===== config.mk =====
export PLATFORM = asap7
export DESIGN_NAME = muldiv_seq_flat
export DESIGN_NICKNAME = d
export VERILOG_FILES = /design/src/rtl/muldiv_seq_if.sv /design/src/rtl/muldiv_seq.sv /design/src/flat_wrapper.sv
export SDC_FILE = /design/constraint.sdc
export NUM_CORES = 1
export LEC_CHECK = 0
export BUFFER_PORTS_ARGS = -buffer_cell BUFx3_ASAP7_75t_R
export CORE_MARGIN = 2.5
export CORE_UTILIZATION = 50
export CORNER = TC
export DETAILED_ROUTE_END_ITERATION = 6
export HOLD_SLACK_MARGIN = 10.0
export PLACE_DENSITY = 0.73
export SKIP_LAST_GASP = 1
export SYNTH_ARGS = -nofsm -noshare
export SYNTH_HDL_FRONTEND = slang
export SYNTH_SLANG_ARGS = --single-unit

===== constraint.sdc =====
# times in ps, capacitances in fF
create_clock -name clk -period 1100 [get_ports clk]
set_input_delay 165 -clock clk [delete_from_list [all_inputs] [get_ports clk]]
set_output_delay 165 -clock clk [all_outputs]
set_load 5 [all_outputs]

===== src/rtl/muldiv_seq_if.sv =====
// Request/result bundle between the datapath control and the multiply/divide unit.
interface muldiv_seq_if #(
    parameter int WIDTH = 32
);
    logic             start;
    logic [1:0]       op;
    logic [WIDTH-1:0] A;
    logic [WIDTH-1:0] B;
    logic             busy;
    logic             done;
    logic             div_zero;
    logic [WIDTH-1:0] hi;
    logic [WIDTH-1:0] lo;

    modport master (output start, op, A, B, input busy, done, div_zero, hi, lo);
    modport slave  (input start, op, A, B, output busy, done, div_zero, hi, lo);
endinterface


===== src/rtl/muldiv_seq.sv =====
// Multi-cycle MULT/MULTU/DIV/DIVU unit: radix-2 Booth multiply, restoring divide.
// All state advances on the falling edge of clk, like the rest of the datapath.
module muldiv_seq #(
    parameter int WIDTH = 32
) (
    input  logic        clk,
    input  logic        rst,
    muldiv_seq_if.slave bus
);
    localparam int            CW   = $clog2(WIDTH);
    localparam logic [CW-1:0] LAST = CW'(WIDTH - 1);

    typedef enum logic [1:0] {IDLE, CALC, FINISH} state_t;

    state_t           state, state_nx;
    logic [CW-1:0]    cnt;
    logic [1:0]       op_r;
    logic [WIDTH+1:0] acc;
    logic [WIDTH-1:0] mq;
    logic             qb;
    logic [WIDTH:0]   m;
    logic             a_neg, q_neg, b_zero, u_fix;
    logic             busy_r, done_r, dz_r;
    logic [WIDTH-1:0] hi_r, lo_r;

    logic             sgn, a_ng, b_ng;
    logic [WIDTH-1:0] a_mag, b_mag, rem;
    logic [WIDTH+1:0] m_ext, acc_b, r_dif;
    logic [WIDTH:0]   r_sh;

    assign bus.busy     = busy_r;
    assign bus.done     = done_r;
    assign bus.div_zero = dz_r;
    assign bus.hi       = hi_r;
    assign bus.lo       = lo_r;

    always_ff @(negedge clk) begin
        if (!rst) state <= IDLE;
        else      state <= state_nx;
    end

    always_comb begin
        state_nx = state;
        case (state)
            IDLE:    if (bus.start) state_nx = CALC;
            CALC:    if (cnt == LAST) state_nx = FINISH;
            FINISH:  state_nx = IDLE;
            default: state_nx = IDLE;
        endcase
    end

    always_comb begin
        sgn   = ~bus.op[0];
        a_ng  = sgn & bus.A[WIDTH-1];
        b_ng  = sgn & bus.B[WIDTH-1];
        a_mag = a_ng ? -bus.A : bus.A;
        b_mag = b_ng ? -bus.B : bus.B;
    end

    // acc carries two guard bits so the Booth partial sum never overflows
    always_comb begin
        m_ext = {m[WIDTH], m};
        acc_b = acc;
        case ({mq[0], qb})
            2'b01:   acc_b = acc + m_ext;
            2'b10:   acc_b = acc - m_ext;
            default: acc_b = acc;
        endcase
        r_sh  = {acc[WIDTH-1:0], mq[WIDTH-1]};
        r_dif = {1'b0, r_sh} - {1'b0, m};
        rem   = acc[WIDTH-1:0];
    end

    always_ff @(negedge clk) begin
        if (!rst) begin
            cnt    <= '0;
            op_r   <= '0;
            acc    <= '0;
            mq     <= '0;
            qb     <= 1'b0;
            m      <= '0;
            a_neg  <= 1'b0;
            q_neg  <= 1'b0;
            b_zero <= 1'b0;
            u_fix  <= 1'b0;
            busy_r <= 1'b0;
            done_r <= 1'b0;
            dz_r   <= 1'b0;
            hi_r   <= '0;
            lo_r   <= '0;
        end else begin
            done_r <= 1'b0;
            case (state)
                IDLE: if (bus.start) begin
                    op_r   <= bus.op;
                    cnt    <= '0;
                    acc    <= '0;
                    qb     <= 1'b0;
                    busy_r <= 1'b1;
                    a_neg  <= a_ng;
                    q_neg  <= (a_ng ^ b_ng) & (|bus.B);
                    b_zero <= ~|bus.B;
                    // MULTU with top multiplier bit set needs the (WIDTH+1)th Booth pair
                    u_fix  <= bus.op[0] & bus.B[WIDTH-1];
                    if (bus.op[1]) begin
                        m  <= {1'b0, b_mag};
                        mq <= a_mag;
                    end else begin
                        m  <= {a_ng, bus.A};
                        mq <= bus.B;
                    end
                end
                CALC: begin
                    cnt <= cnt + 1'b1;
                    if (!op_r[1]) begin
                        {acc, mq, qb} <= {acc_b[WIDTH+1], acc_b, mq};
                    end else if (!r_dif[WIDTH+1]) begin
                        acc <= r_dif;
                        mq  <= {mq[WIDTH-2:0], 1'b1};
                    end else begin
                        acc <= {1'b0, r_sh};
                        mq  <= {mq[WIDTH-2:0], 1'b0};
                    end
                end
                FINISH: begin
                    busy_r <= 1'b0;
                    done_r <= 1'b1;
                    dz_r   <= op_r[1] & b_zero;
                    if (!op_r[1]) begin
                        hi_r <= acc[WIDTH-1:0] + (u_fix ? m[WIDTH-1:0] : '0);
                        lo_r <= mq;
                    end else begin
                        // B==0 leaves |A| as remainder and all-ones quotient, giving hi=A
                        hi_r <= a_neg ? -rem : rem;
                        lo_r <= q_neg ? -mq : mq;
                    end
                end
                default: ;
            endcase
        end
    end
endmodule

===== src/flat_wrapper.sv =====
// flat-port wrapper written by rule: the top's interface ports become plain ports
module muldiv_seq_flat 
#(
    parameter int WIDTH = 32
)
  (clk, rst, bus_start, bus_op, bus_A, bus_B, bus_busy, bus_done, bus_div_zero, bus_hi, bus_lo);
  muldiv_seq_if #(.WIDTH(WIDTH)) bus_i ();
  input  logic clk;
  input  logic rst;
  input wire logic [$bits(bus_i.start)-1:0] bus_start;
  input wire logic [$bits(bus_i.op)-1:0] bus_op;
  input wire logic [$bits(bus_i.A)-1:0] bus_A;
  input wire logic [$bits(bus_i.B)-1:0] bus_B;
  output wire logic [$bits(bus_i.busy)-1:0] bus_busy;
  output wire logic [$bits(bus_i.done)-1:0] bus_done;
  output wire logic [$bits(bus_i.div_zero)-1:0] bus_div_zero;
  output wire logic [$bits(bus_i.hi)-1:0] bus_hi;
  output wire logic [$bits(bus_i.lo)-1:0] bus_lo;
  assign bus_i.start = bus_start;
  assign bus_i.op = bus_op;
  assign bus_i.A = bus_A;
  assign bus_i.B = bus_B;
  assign bus_busy = bus_i.busy;
  assign bus_done = bus_i.done;
  assign bus_div_zero = bus_i.div_zero;
  assign bus_hi = bus_i.hi;
  assign bus_lo = bus_i.lo;
  muldiv_seq #(.WIDTH(WIDTH)) u_core (.clk(clk), .rst(rst), .bus(bus_i));
endmodule

==> results of run 1 <==
==> worst max-delay path: stages <==
cell      delay, ps
BUFx12f          13
OR4x1            51
OR5x1            55
OR5x1            55
OR4x1            46
OR4x1            45
OR4x1            48
OR5x1            51
NOR2x1           19
OR3x1            18
OA21x2           21
OA21x2           21
AOI211x1         10
==> registers in the layout (all words and copies together), names as in the netlist <==
name	count
u_core.bus.lo	32
u_core.a_neg	1
u_core.u_fix	1
u_core.b_zero	1
u_core.mq	32
u_core.acc	34
u_core.state	2
u_core.cnt	5
u_core.qb	1
u_core.bus.hi	32
u_core.bus.div_zero	1
u_core.op_r	1
u_core.m	33
u_core.bus.busy	1
u_core.bus.done	1
u_core.q_neg	1
==> cell type report <==
type | instances | area share
Clock inverter | 11 | 0.00582
Timing Repair Buffer | 198 | 0.0560
Inverter | 203 | 0.0274
Sequential cell | 179 | 0.160
Multi-Input combinational cell | 2053 | 0.716
Tap cell | 182 | 0.0163
Clock buffer | 20 | 0.0182
==> per-stage QoR <==
stage	hold slack, ps	TNS [ps]
floorplan	54.2	-541
global placement	55.9	-1501
detailed placement	56.9	-1584
CTS	61.2	-26.6
global route	62.0	-73.7
finish	60.9	-60.3
==> power breakdown <==
part,switching (mW),internal (mW),total [mW],leakage (nW)
Sequential,0.0290,0.204,0.233,39.9
Clock,0.0925,0.120,0.213,10.7
Combinational,0.171,0.184,0.355,267
==> logic make-up (layout without fill, tap and decap cells) <==
family	after synthesis	in the layout	synth area share
AOI/OAI and AO/OA	821	821	0.308
xor gates and xnor gates	323	323	0.167
adders and majority gates	62	62	0.0275
buffers and inverters	413	432	0.0782
DFF	179	179	0.169
and+or+nand+nor	847	847	0.251
==> cell usage in the layout, fill, tap and decap left out, types with 11 or more instances in the layout <==
cell      Yosys  layout
AND2x2      168     168
AND3x1       98      98
AND4x1       57      57
AND5x1       23      23
AO21x1      213     213
AO221x1      29      29
AO222x2      11      11
AO22x1       17      17
AO32x1       43      43
AOI211x1     33      33
AOI21x1      39      39
BUFx16f       0      16
BUFx3         0     186
DFFLQNx1    179     177
INVx1       203     201
MAJx2        57      57
NAND2x1     164     163
NAND3x1      14      14
NOR2x1       90      90
OA211x2     149     149
OA21x2      158     158
OAI21x1      56      56
OAI22x1      26      26
OR2x2        84      84
OR3x1       112     111
OR4x1        23      23
XNOR2x2     283     283
XOR2x2       40      40
==> how the worst max path moves through the flow <==
stage | endpoint | cells after the start | from
3_3_place_gp | u_core.mq[29] | 13 | bus_A[4]
6_report | u_core.q_neg | 13 | bus_B[1]
5_1_grt | u_core.q_neg | 13 | bus_B[1]
3_5_place_dp | u_core.mq[29] | 13 | bus_A[4]
2_1_floorplan | u_core.q_neg | 12 | bus_B[1]
4_1_cts | u_core.mq[29] | 13 | bus_A[3]
==> what timing repair did <==
item | in CTS | in global routing
gates resized for setup | 13 | 0
setup buffers | 3 | 4
pin swaps | 6 | 6
endpoints found under the setup margin | 10 | 13
==> per-layer routing <==
metal | global-route usage | wire length (um)
M7 | 0 | 0
M6 | 0 | 3
M5 | 0.0193 | 233
M4 | 0.0365 | 1120
M3 | 0.234 | 4310
M2 | 0.244 | 2910
==> flow_summary_export.csv, run 1 <==
group,metric,value,unit
setup_path,timing.rr.start,"u_core.m[0]",
logic_synthesis,synthArstFlopShare,0,
cts,htree_levels,4,
cts,clk_latency,85,ps
sta,setup_slack,-14.2,ps
min_path,hold_path_depth,1,
logic_synthesis,netlist_top_cells_count,"XNOR2x2, AO21x1, BUFx2",
cells_and_area,fillers,3127,
logic_synthesis,ys_warn_count,1,
floorplanning,dieArea,893,um2
sta,final_max_slew_viol_count,0,
floorplanning,core_area,610,um2
setup_path,crit_path_start_kind,"input port",
sta,rsz0062_at_grt,"yes",
logic_synthesis,ys_top_cells_by_area,"DFFLQNx1, XNOR2x2, AO21x1",
cells_and_area,drive_gt1_frac,0.457,
cells_and_area,final_core_util,0.534,
setup_path,critPathArrivalTime,622,ps
logic_synthesis,yosysSeqAreaShare,0.169,
setup_path,cp_max_fo,4,
sta,slew_headroom,0.244,
placed_design,gp_congestion,0.608,
floorplanning,fp-row-count,91,
power_and_ir_drop,power_density,2460,nW/um2
power_and_ir_drop,peakVddDrop,1.38,mV
setup_path,timing.rr.end,"u_core.acc[9]",
grt,grt_pass1_vias,22400,
cts,cts_num_sinks,179,
cells_and_area,final_nets,2726,
logic_synthesis,ys_ff_latch,179,
cells_and_area,multi_input_area,233,um2
power_and_ir_drop,total_leakage_power,318,nW
min_path,hold_start,"u_core.bus.hi[14]",
cells_and_area,final_area,326,um2
cts,cts_root_buf,"BUFx8",
grt,grt.overflow.total,0,
grt,grt_pass1_wl,12700,um
sta,fin_skew,9.06,ps
detailed_routing,drc,0,
logic_synthesis,syn_area_per_cell,0.117,um2
min_path,hp-class,"reg -> reg",
detailed_routing,dr.pass1.iters,6,
logic_synthesis,synth_most_common_cell,"XNOR2x2",
logic_synthesis,yosysUniqueCellTypes,39,
detailed_routing,viasPerCell,9.06,
cells_and_area,area_delta_synth_final,5.24,%
placed_design,placedCellCount,2808,
detailed_routing,ant_nets,0,
grt,grt_max_degree,66,
logic_synthesis,syn_nets,2719,
cts,clkTransAtPathRegs,12,ps
cts,cts-buffers-inserted,17,
outcome,status,"finished with violations",
setup_path,r2r.worst_path.cells,16,
detailed_routing,vias,25800,
sta,tightest_slew,242,ps
placed_design,placed_cell_area,317,um2
setup_path,ff2ff_setup_slack,298,ps
floorplanning,die_x,29.9,um
placed_design,post-place-ws,-98.7,ps
setup_path,cp.required,608,ps
cts,hold_buffers,0,
grt,grt_util_all_layers,0.111,
cells_and_area,register_area,52.2,um2
placed_design,place_hpwl,6480,um
logic_synthesis,syn-cell-area,309,um2
setup_path,cp-end-kind,"flop",
floorplanning,initial_utilization,0.507,
placed_design,port_buffers,135,
logic_synthesis,synth_ff_type,"DFFLQNx1",
floorplanning,io_pins,136,
cells_and_area,instances_no_fill,2846,
outcome,violations,"negative setup slack",
cts,clock_path_buffers,2,
logic_synthesis,yosys.area.top_type_share,0.169,
logic_synthesis,netlist_instances,2645,
power_and_ir_drop,total_power,801,uW
floorplanning,die-height,29.9,um
cells_and_area,diodes,0,
sta,setup_viol,10,
sta,hold_viol,0,
detailed_routing,drt-total-wl,8580,um
setup_path,worstSetupPathType,"in -> reg",
job,cap_violations,0,
logic_synthesis,yosys.area.top_type,"DFFLQNx1",
min_path,min_to,"u_core.bus.hi[14]",
detailed_routing,drt_iter0_drc,608,
cts,cts_tree,"done",
detailed_routing,routedWlPerCell,3.01,um
(Power assumes the default switching activity.)
==> run 2, diff against run 1 <==
--- a/config.mk
+++ b/config.mk
@@ -6,7 +6,6 @@
 export NUM_CORES = 1
 export LEC_CHECK = 0
 export BUFFER_PORTS_ARGS = -buffer_cell BUFx3_ASAP7_75t_R
-export CORE_MARGIN = 2.5
 export CORE_UTILIZATION = 50
 export CORNER = TC
 export DETAILED_ROUTE_END_ITERATION = 6
@@ -16,3 +15,4 @@
 export SYNTH_ARGS = -nofsm -noshare
 export SYNTH_HDL_FRONTEND = slang
 export SYNTH_SLANG_ARGS = --single-unit
+export TNS_END_PERCENT = 30
==> run 2 against run 1 <==
- the run still ends with negative setup slack unresolved
- sequential share of layout area about the same
- flip-flop and latch count unchanged
- via count about the same
- clock skew up 8.1 ps
- worst hold slack worse by 3.5 ps
- count of clock-buffer cells in the layout up 2
- total power up 0.86%
- non-clock buffer count unchanged
- final cell count about the same
- utilization about the same
- sequential power about the same
- design area about the same
==> flow_summary_export.csv, run 2 (synthesis gave the netlist of run 1 again) <==
group,metric,value,unit
outcome,status,"finished with violations",
outcome,violations,"negative setup slack",
placed_design,place_hpwl,6240,um
placed_design,placedCellCount,2811,
cells_and_area,area_delta_synth_final,5.23,%
power_and_ir_drop,power_density,2480,nW/um2
sta,rsz0062_at_grt,"yes",
grt,grt_pass1_vias,22600,
cells_and_area,top_regs,"u_core.acc (34), u_core.m (33)",
floorplanning,core_area,610,um2
cts,hold_buffers,0,
detailed_routing,drt_iter0_drc,515,
cts,cts-buffers-inserted,17,
detailed_routing,drt-total-wl,8220,um
placed_design,port_buffers,135,
cells_and_area,final_area,326,um2
placed_design,placed_cell_area,317,um2
cells_and_area,regMostFlops,"u_core.acc",
cts,cts_root_buf,"BUFx8",
floorplanning,initial_utilization,0.507,
cts,clk_latency,94,ps
setup_path,cp_max_fo,5,
cells_and_area,instances_no_fill,2847,
setup_path,critPathArrivalTime,633,ps
cells_and_area,final_core_util,0.534,
grt,grt_pass1_wl,12300,um
sta,hold_viol,0,
sta,final_max_slew_viol_count,0,
job,cap_violations,0,
setup_path,cp-end-kind,"flop",
sta,setup_slack,-12.9,ps
power_and_ir_drop,peakVddDrop,1.59,mV
detailed_routing,drc,0,
detailed_routing,vias,25800,
detailed_routing,ant_nets,0,
grt,grt.overflow.total,0,
sta,fin_skew,17.1,ps
cells_and_area,drive_gt1_frac,0.457,
cts,clock_path_buffers,2,
detailed_routing,dr.pass1.iters,6,
floorplanning,io_pins,136,
grt,grt_max_degree,64,
sta,slew_headroom,0.268,
placed_design,gp_congestion,0.602,
cells_and_area,final_common_cell,"XNOR2x2",
floorplanning,dieArea,722,um2
power_and_ir_drop,total_leakage_power,318,nW
setup_path,cp.required,620,ps
setup_path,worstSetupPathType,"in -> reg",
detailed_routing,routedWlPerCell,2.89,um
cts,cts_tree,"done",
setup_path,crit_path_start_kind,"input port",
sta,setup_tns,-66.2,ps
cts,cts_num_sinks,179,
min_path,hp-class,"reg -> reg",
placed_design,post-place-ws,-99.6,ps
cells_and_area,largest_reg_flops,34,
detailed_routing,viasPerCell,9.05,
cells_and_area,diodes,0,
floorplanning,die_x,26.9,um
cts,clkTransAtPathRegs,14,ps
cells_and_area,final_nets,2726,
sta,hold_slack,57.4,ps
cells_and_area,layout_common_cells,"XNOR2x2, AO21x1, INVx1, BUFx3, DFFLQNx1",
power_and_ir_drop,total_power,808,uW
sta,setup_viol,9,
grt,grt_util_all_layers,0.132,
cts,htree_levels,4,
sta,tightest_slew,234,ps
floorplanning,fp-row-count,91,
floorplanning,die-height,26.9,um
## run 2: changes by cell type in the layout (fill, tap and decap cells not counted), moves of 2 or more
cell    change
BUFx10      +3
BUFx3       +4
BUFx6f      -4
INVx3       -2
## run 2: where the power goes
| group | switching, mW | internal [mW] |
|---|---|---|
| Combinational | 0.169 | 0.184 |
| Clock | 0.0939 | 0.127 |
| Sequential | 0.0296 | 0.204 |
| Total | 0.293 | 0.515 |
## run 2: worst max-delay path: stages
cell and delay (ps):
BUFx3 15, OR5x1 51, OR5x1 56, OR4x1 53, OR5x1 50, OR2x2 31, OR3x2 41, BUFx3 24
OA21x2 24, XOR2x2 25, OA211x2 31, OR3x1 29, OA211x2 35
## run 2: layout make-up
cell class / count / area, um2
Fill cell: 3064 / 285
Multi-Input combinational cell: 2053 / 233
Sequential cell: 179 / 52.2
Timing Repair Buffer: 198 / 18.0
Inverter: 203 / 8.91
Clock buffer: 22 / 6.30
Tap cell: 182 / 5.31
Clock inverter: 10 / 1.85
## run 2: path summary, 6_finish.rpt
kind | to | slack, ps | start | cells after the start
worst max-delay path | u_core.mq[29] | -13 | bus_A[4] | 13
worst min-delay path | u_core.state[1] | 57 | u_core.cnt[4] | 1
worst min register to register | u_core.state[1] | 57 | u_core.cnt[4] | 1
worst max register to register | u_core.acc[9] | 300 | u_core.m[0] | 16
## run 2: metal layers
metal	global-route usage	vias up	routed length [um]
M3	0.278	2010	4120
M4	0.0323	217	1010
M5	0.0217	0	188
M6	0	0	0
M1	-	9380	-
M7	0	-	0
M2	0.304	14200	2890
## run 2: timing repair
action,in CTS,in global routing
setup buffers,1,3
endpoints found under the setup margin,7,11
gates resized for setup,8,0
pin swaps,4,3
==> run 3, diff against run 2 <==
--- a/config.mk
+++ b/config.mk
@@ -5,6 +5,7 @@
 export SDC_FILE = /design/constraint.sdc
 export NUM_CORES = 1
 export LEC_CHECK = 0
+export ABC_AREA = 1
 export BUFFER_PORTS_ARGS = -buffer_cell BUFx3_ASAP7_75t_R
 export CORE_UTILIZATION = 50
 export CORNER = TC
==> run 3 against run 2 <==
- the run now ends clean
- routed wire length increased by 3.5%
- setup slack improved by 84 ps
- non-clock buffer count fell by 32
- first-iteration DRC count is 19% lower
- critical path depth up 4
- worst hold slack better by 4.8 ps
- die area is 3.1% higher
- clock power grew 8%
- via count is 0.43% higher
- global-route usage rose by 0.60 points
- combinational power grew 20%
- total power up 10%
- critical path type unchanged
- highest routed layer unchanged
==> flow_summary_export.csv, run 3 <==
group,metric,value,unit
setup_path,cp_max_fo,5,
placed_design,post-place-ws,-5.55,ps
cells_and_area,drive_gt1_frac,0.265,
logic_synthesis,synth_ff_type,"DFFLQNx1",
grt,grt_util_all_layers,0.138,
logic_synthesis,yosysUniqueCellTypes,49,
sta,hold_viol,0,
logic_synthesis,ys_top_cells_by_area,"DFFLQNx1, AO21x1, AOI21x1",
logic_synthesis,yosysSeqAreaShare,0.163,
detailed_routing,drc,0,
cts,clkTransAtPathRegs,16,ps
detailed_routing,viasPerCell,8.08,
logic_synthesis,netlist_instances,2949,
placed_design,placed_cell_area,327,um2
sta,setup_slack,70.9,ps
logic_synthesis,synthArstFlopShare,0,
placed_design,port_buffers,135,
logic_synthesis,synth_most_common_cell,"INVx1",
cells_and_area,final_common_cell,"INVx1",
setup_path,critPathArrivalTime,547,ps
placed_design,placedCellCount,3172,
logic_synthesis,syn_area_per_cell,0.108,um2
floorplanning,die_x,27.3,um
detailed_routing,drt-total-wl,8510,um
setup_path,path_cells,"BUFx3 > NOR2x1 > AND2x2 > AND3x1 > AND3x1 > NAND2x1 > NOR2x1 > AND2x2 > NAND2x1 > NOR2x1 > NAND2x1 > NOR2x1 > AND2x2 > AOI21x1 > XOR2x2 > OAI21x1 > AOI21x1",
cts,cts-buffers-inserted,17,
cts,cts_root_buf,"BUFx8",
logic_synthesis,syn-cell-area,320,um2
detailed_routing,ant_nets,0,
setup_path,crit_path_start_kind,"input port",
grt,grt_max_degree,59,
cts,clock_path_buffers,2,
cells_and_area,final_nets,3032,
floorplanning,die-height,27.3,um
setup_path,ff2ff_setup_slack,388,ps
logic_synthesis,ys_ff_latch,179,
cells_and_area,regMostFlops,"u_core.acc",
setup_path,cp_common_cell,"NOR2x1",
placed_design,gp_congestion,0.651,
cells_and_area,area_delta_synth_final,5.66,%
power_and_ir_drop,peakVddDrop,1.19,mV
min_path,hp-class,"reg -> reg",
floorplanning,dieArea,745,um2
power_and_ir_drop,power_density,2630,nW/um2
setup_path,slowest_stage,"XOR2x2",
sta,hold_slack,62.2,ps
cells_and_area,top_regs,"u_core.acc (34), u_core.m (33)",
grt,grt_pass1_wl,12800,um
power_and_ir_drop,total_leakage_power,304,nW
sta,slew_headroom,0.0997,
logic_synthesis,yosys.area.top_type_share,0.163,
cells_and_area,layout_common_cells,"INVx1, AO21x1, NOR2x1, AOI21x1, NAND2x1",
logic_synthesis,yosys.area.top_type,"DFFLQNx1",
logic_synthesis,syn_nets,3023,
detailed_routing,vias,25900,
cts,hold_buffers,0,
cts,htree_levels,4,
outcome,status,"complete, no violations",
cts,cts_num_sinks,179,
sta,setup_tns,0,ps
cts,cts_tree,"done",
power_and_ir_drop,total_power,889,uW
floorplanning,fp-row-count,93,
cts,clk_latency,94,ps
detailed_routing,dr.pass1.iters,5,
detailed_routing,routedWlPerCell,2.65,um
setup_path,max_stage_delay,35,ps
cells_and_area,final_core_util,0.534,
cts,cts_resized,0,
floorplanning,core_area,633,um2
cells_and_area,diodes,0,
sta,setup_viol,0,
cells_and_area,largest_reg_flops,34,
grt,grt.overflow.total,0,
job,cap_violations,0,
grt,grt_pass1_vias,23600,
logic_synthesis,netlist_top_cells_count,"INVx1, AO21x1, NOR2x1",
cells_and_area,final_area,338,um2
sta,final_max_slew_viol_count,0,
sta,fin_skew,17.5,ps
setup_path,cp-end-kind,"flop",
cells_and_area,instances_no_fill,3204,
sta,rsz0062_at_grt,"no",
floorplanning,io_pins,136,
logic_synthesis,ys_warn_count,1,
floorplanning,initial_utilization,0.505,
placed_design,place_hpwl,6790,um
cts,post-cts-setup-buffers,0,
sta,tightest_slew,288,ps
cells_and_area,fillers,3213,
detailed_routing,drt_iter0_drc,416,
setup_path,worstSetupPathType,"in -> reg",
setup_path,cp.required,618,ps
run 3: cell types whose count changed after synthesis, moves of 108 or more:
cell and change:
AO21x1 +141, AOI21x1 +220, INVx1 +188, NOR2x1 +172
OA211x2 -141, OAI21x1 +166, XNOR2x2 -247, XOR2x2 +108
run 3: area by class of cell:
type	instances	area [um2]	area share
multi-input combinational	2198	236	0.699
sequential	179	52.2	0.154
inverter	396	17.5	0.0518
timing repair buffer	166	14.8	0.0437
tap	233	6.79	0.0201
clock buffer	17	5.31	0.0157
clock inverter	15	5.25	0.0155
run 3: report_power, final:
group,internal (mW),total [mW],switching [mW],leakage [nW]
clock network,0.120,0.238,0.118,12.3
logic,0.180,0.425,0.245,252
registers,0.204,0.226,0.0217,39.8
total,0.504,0.889,0.385,304
run 3: routing by layer:
metal	GRT usage	vias to the layer above	routed length (um)
M7	0	-	0
M6	0	0	0
M2	0.300	14100	2920
M1	-	9804	-
M5	0.0331	0	284
M3	0.293	1755	4310
M4	0.0425	203	994
run 3: path summary, 6_finish.rpt:
check                   start  cells past startpoint          endpoint
min reg2reg  u_core.bus.hi[5]                      1  u_core.bus.hi[5]
max reg2reg     u_core.mq[31]                     20     u_core.acc[0]
min          u_core.bus.hi[5]                      1  u_core.bus.hi[5]
max                  bus_A[0]                     17     u_core.mq[27]
run 3: kinds of logic (layout without fill, tap and decap cells):
logic type,after synthesis,after routing,synth area share
buffers and inverters,572,594,0.0986
AOI/OAI and AO/OA,1135,1135,0.385
adders and majority gates,10,10,0.00529
xor gates and xnor gates,189,189,0.0950
and+or+nand+nor,864,864,0.253
DFF,179,179,0.163
run 3: worst max-delay path: cells and delay by family:
family	cells	cell delay, ps
and+or+nand+nor	12	289
AOI/OAI and AO/OA	3	36
xor gates and xnor gates	1	35
buffers and inverters	1	18
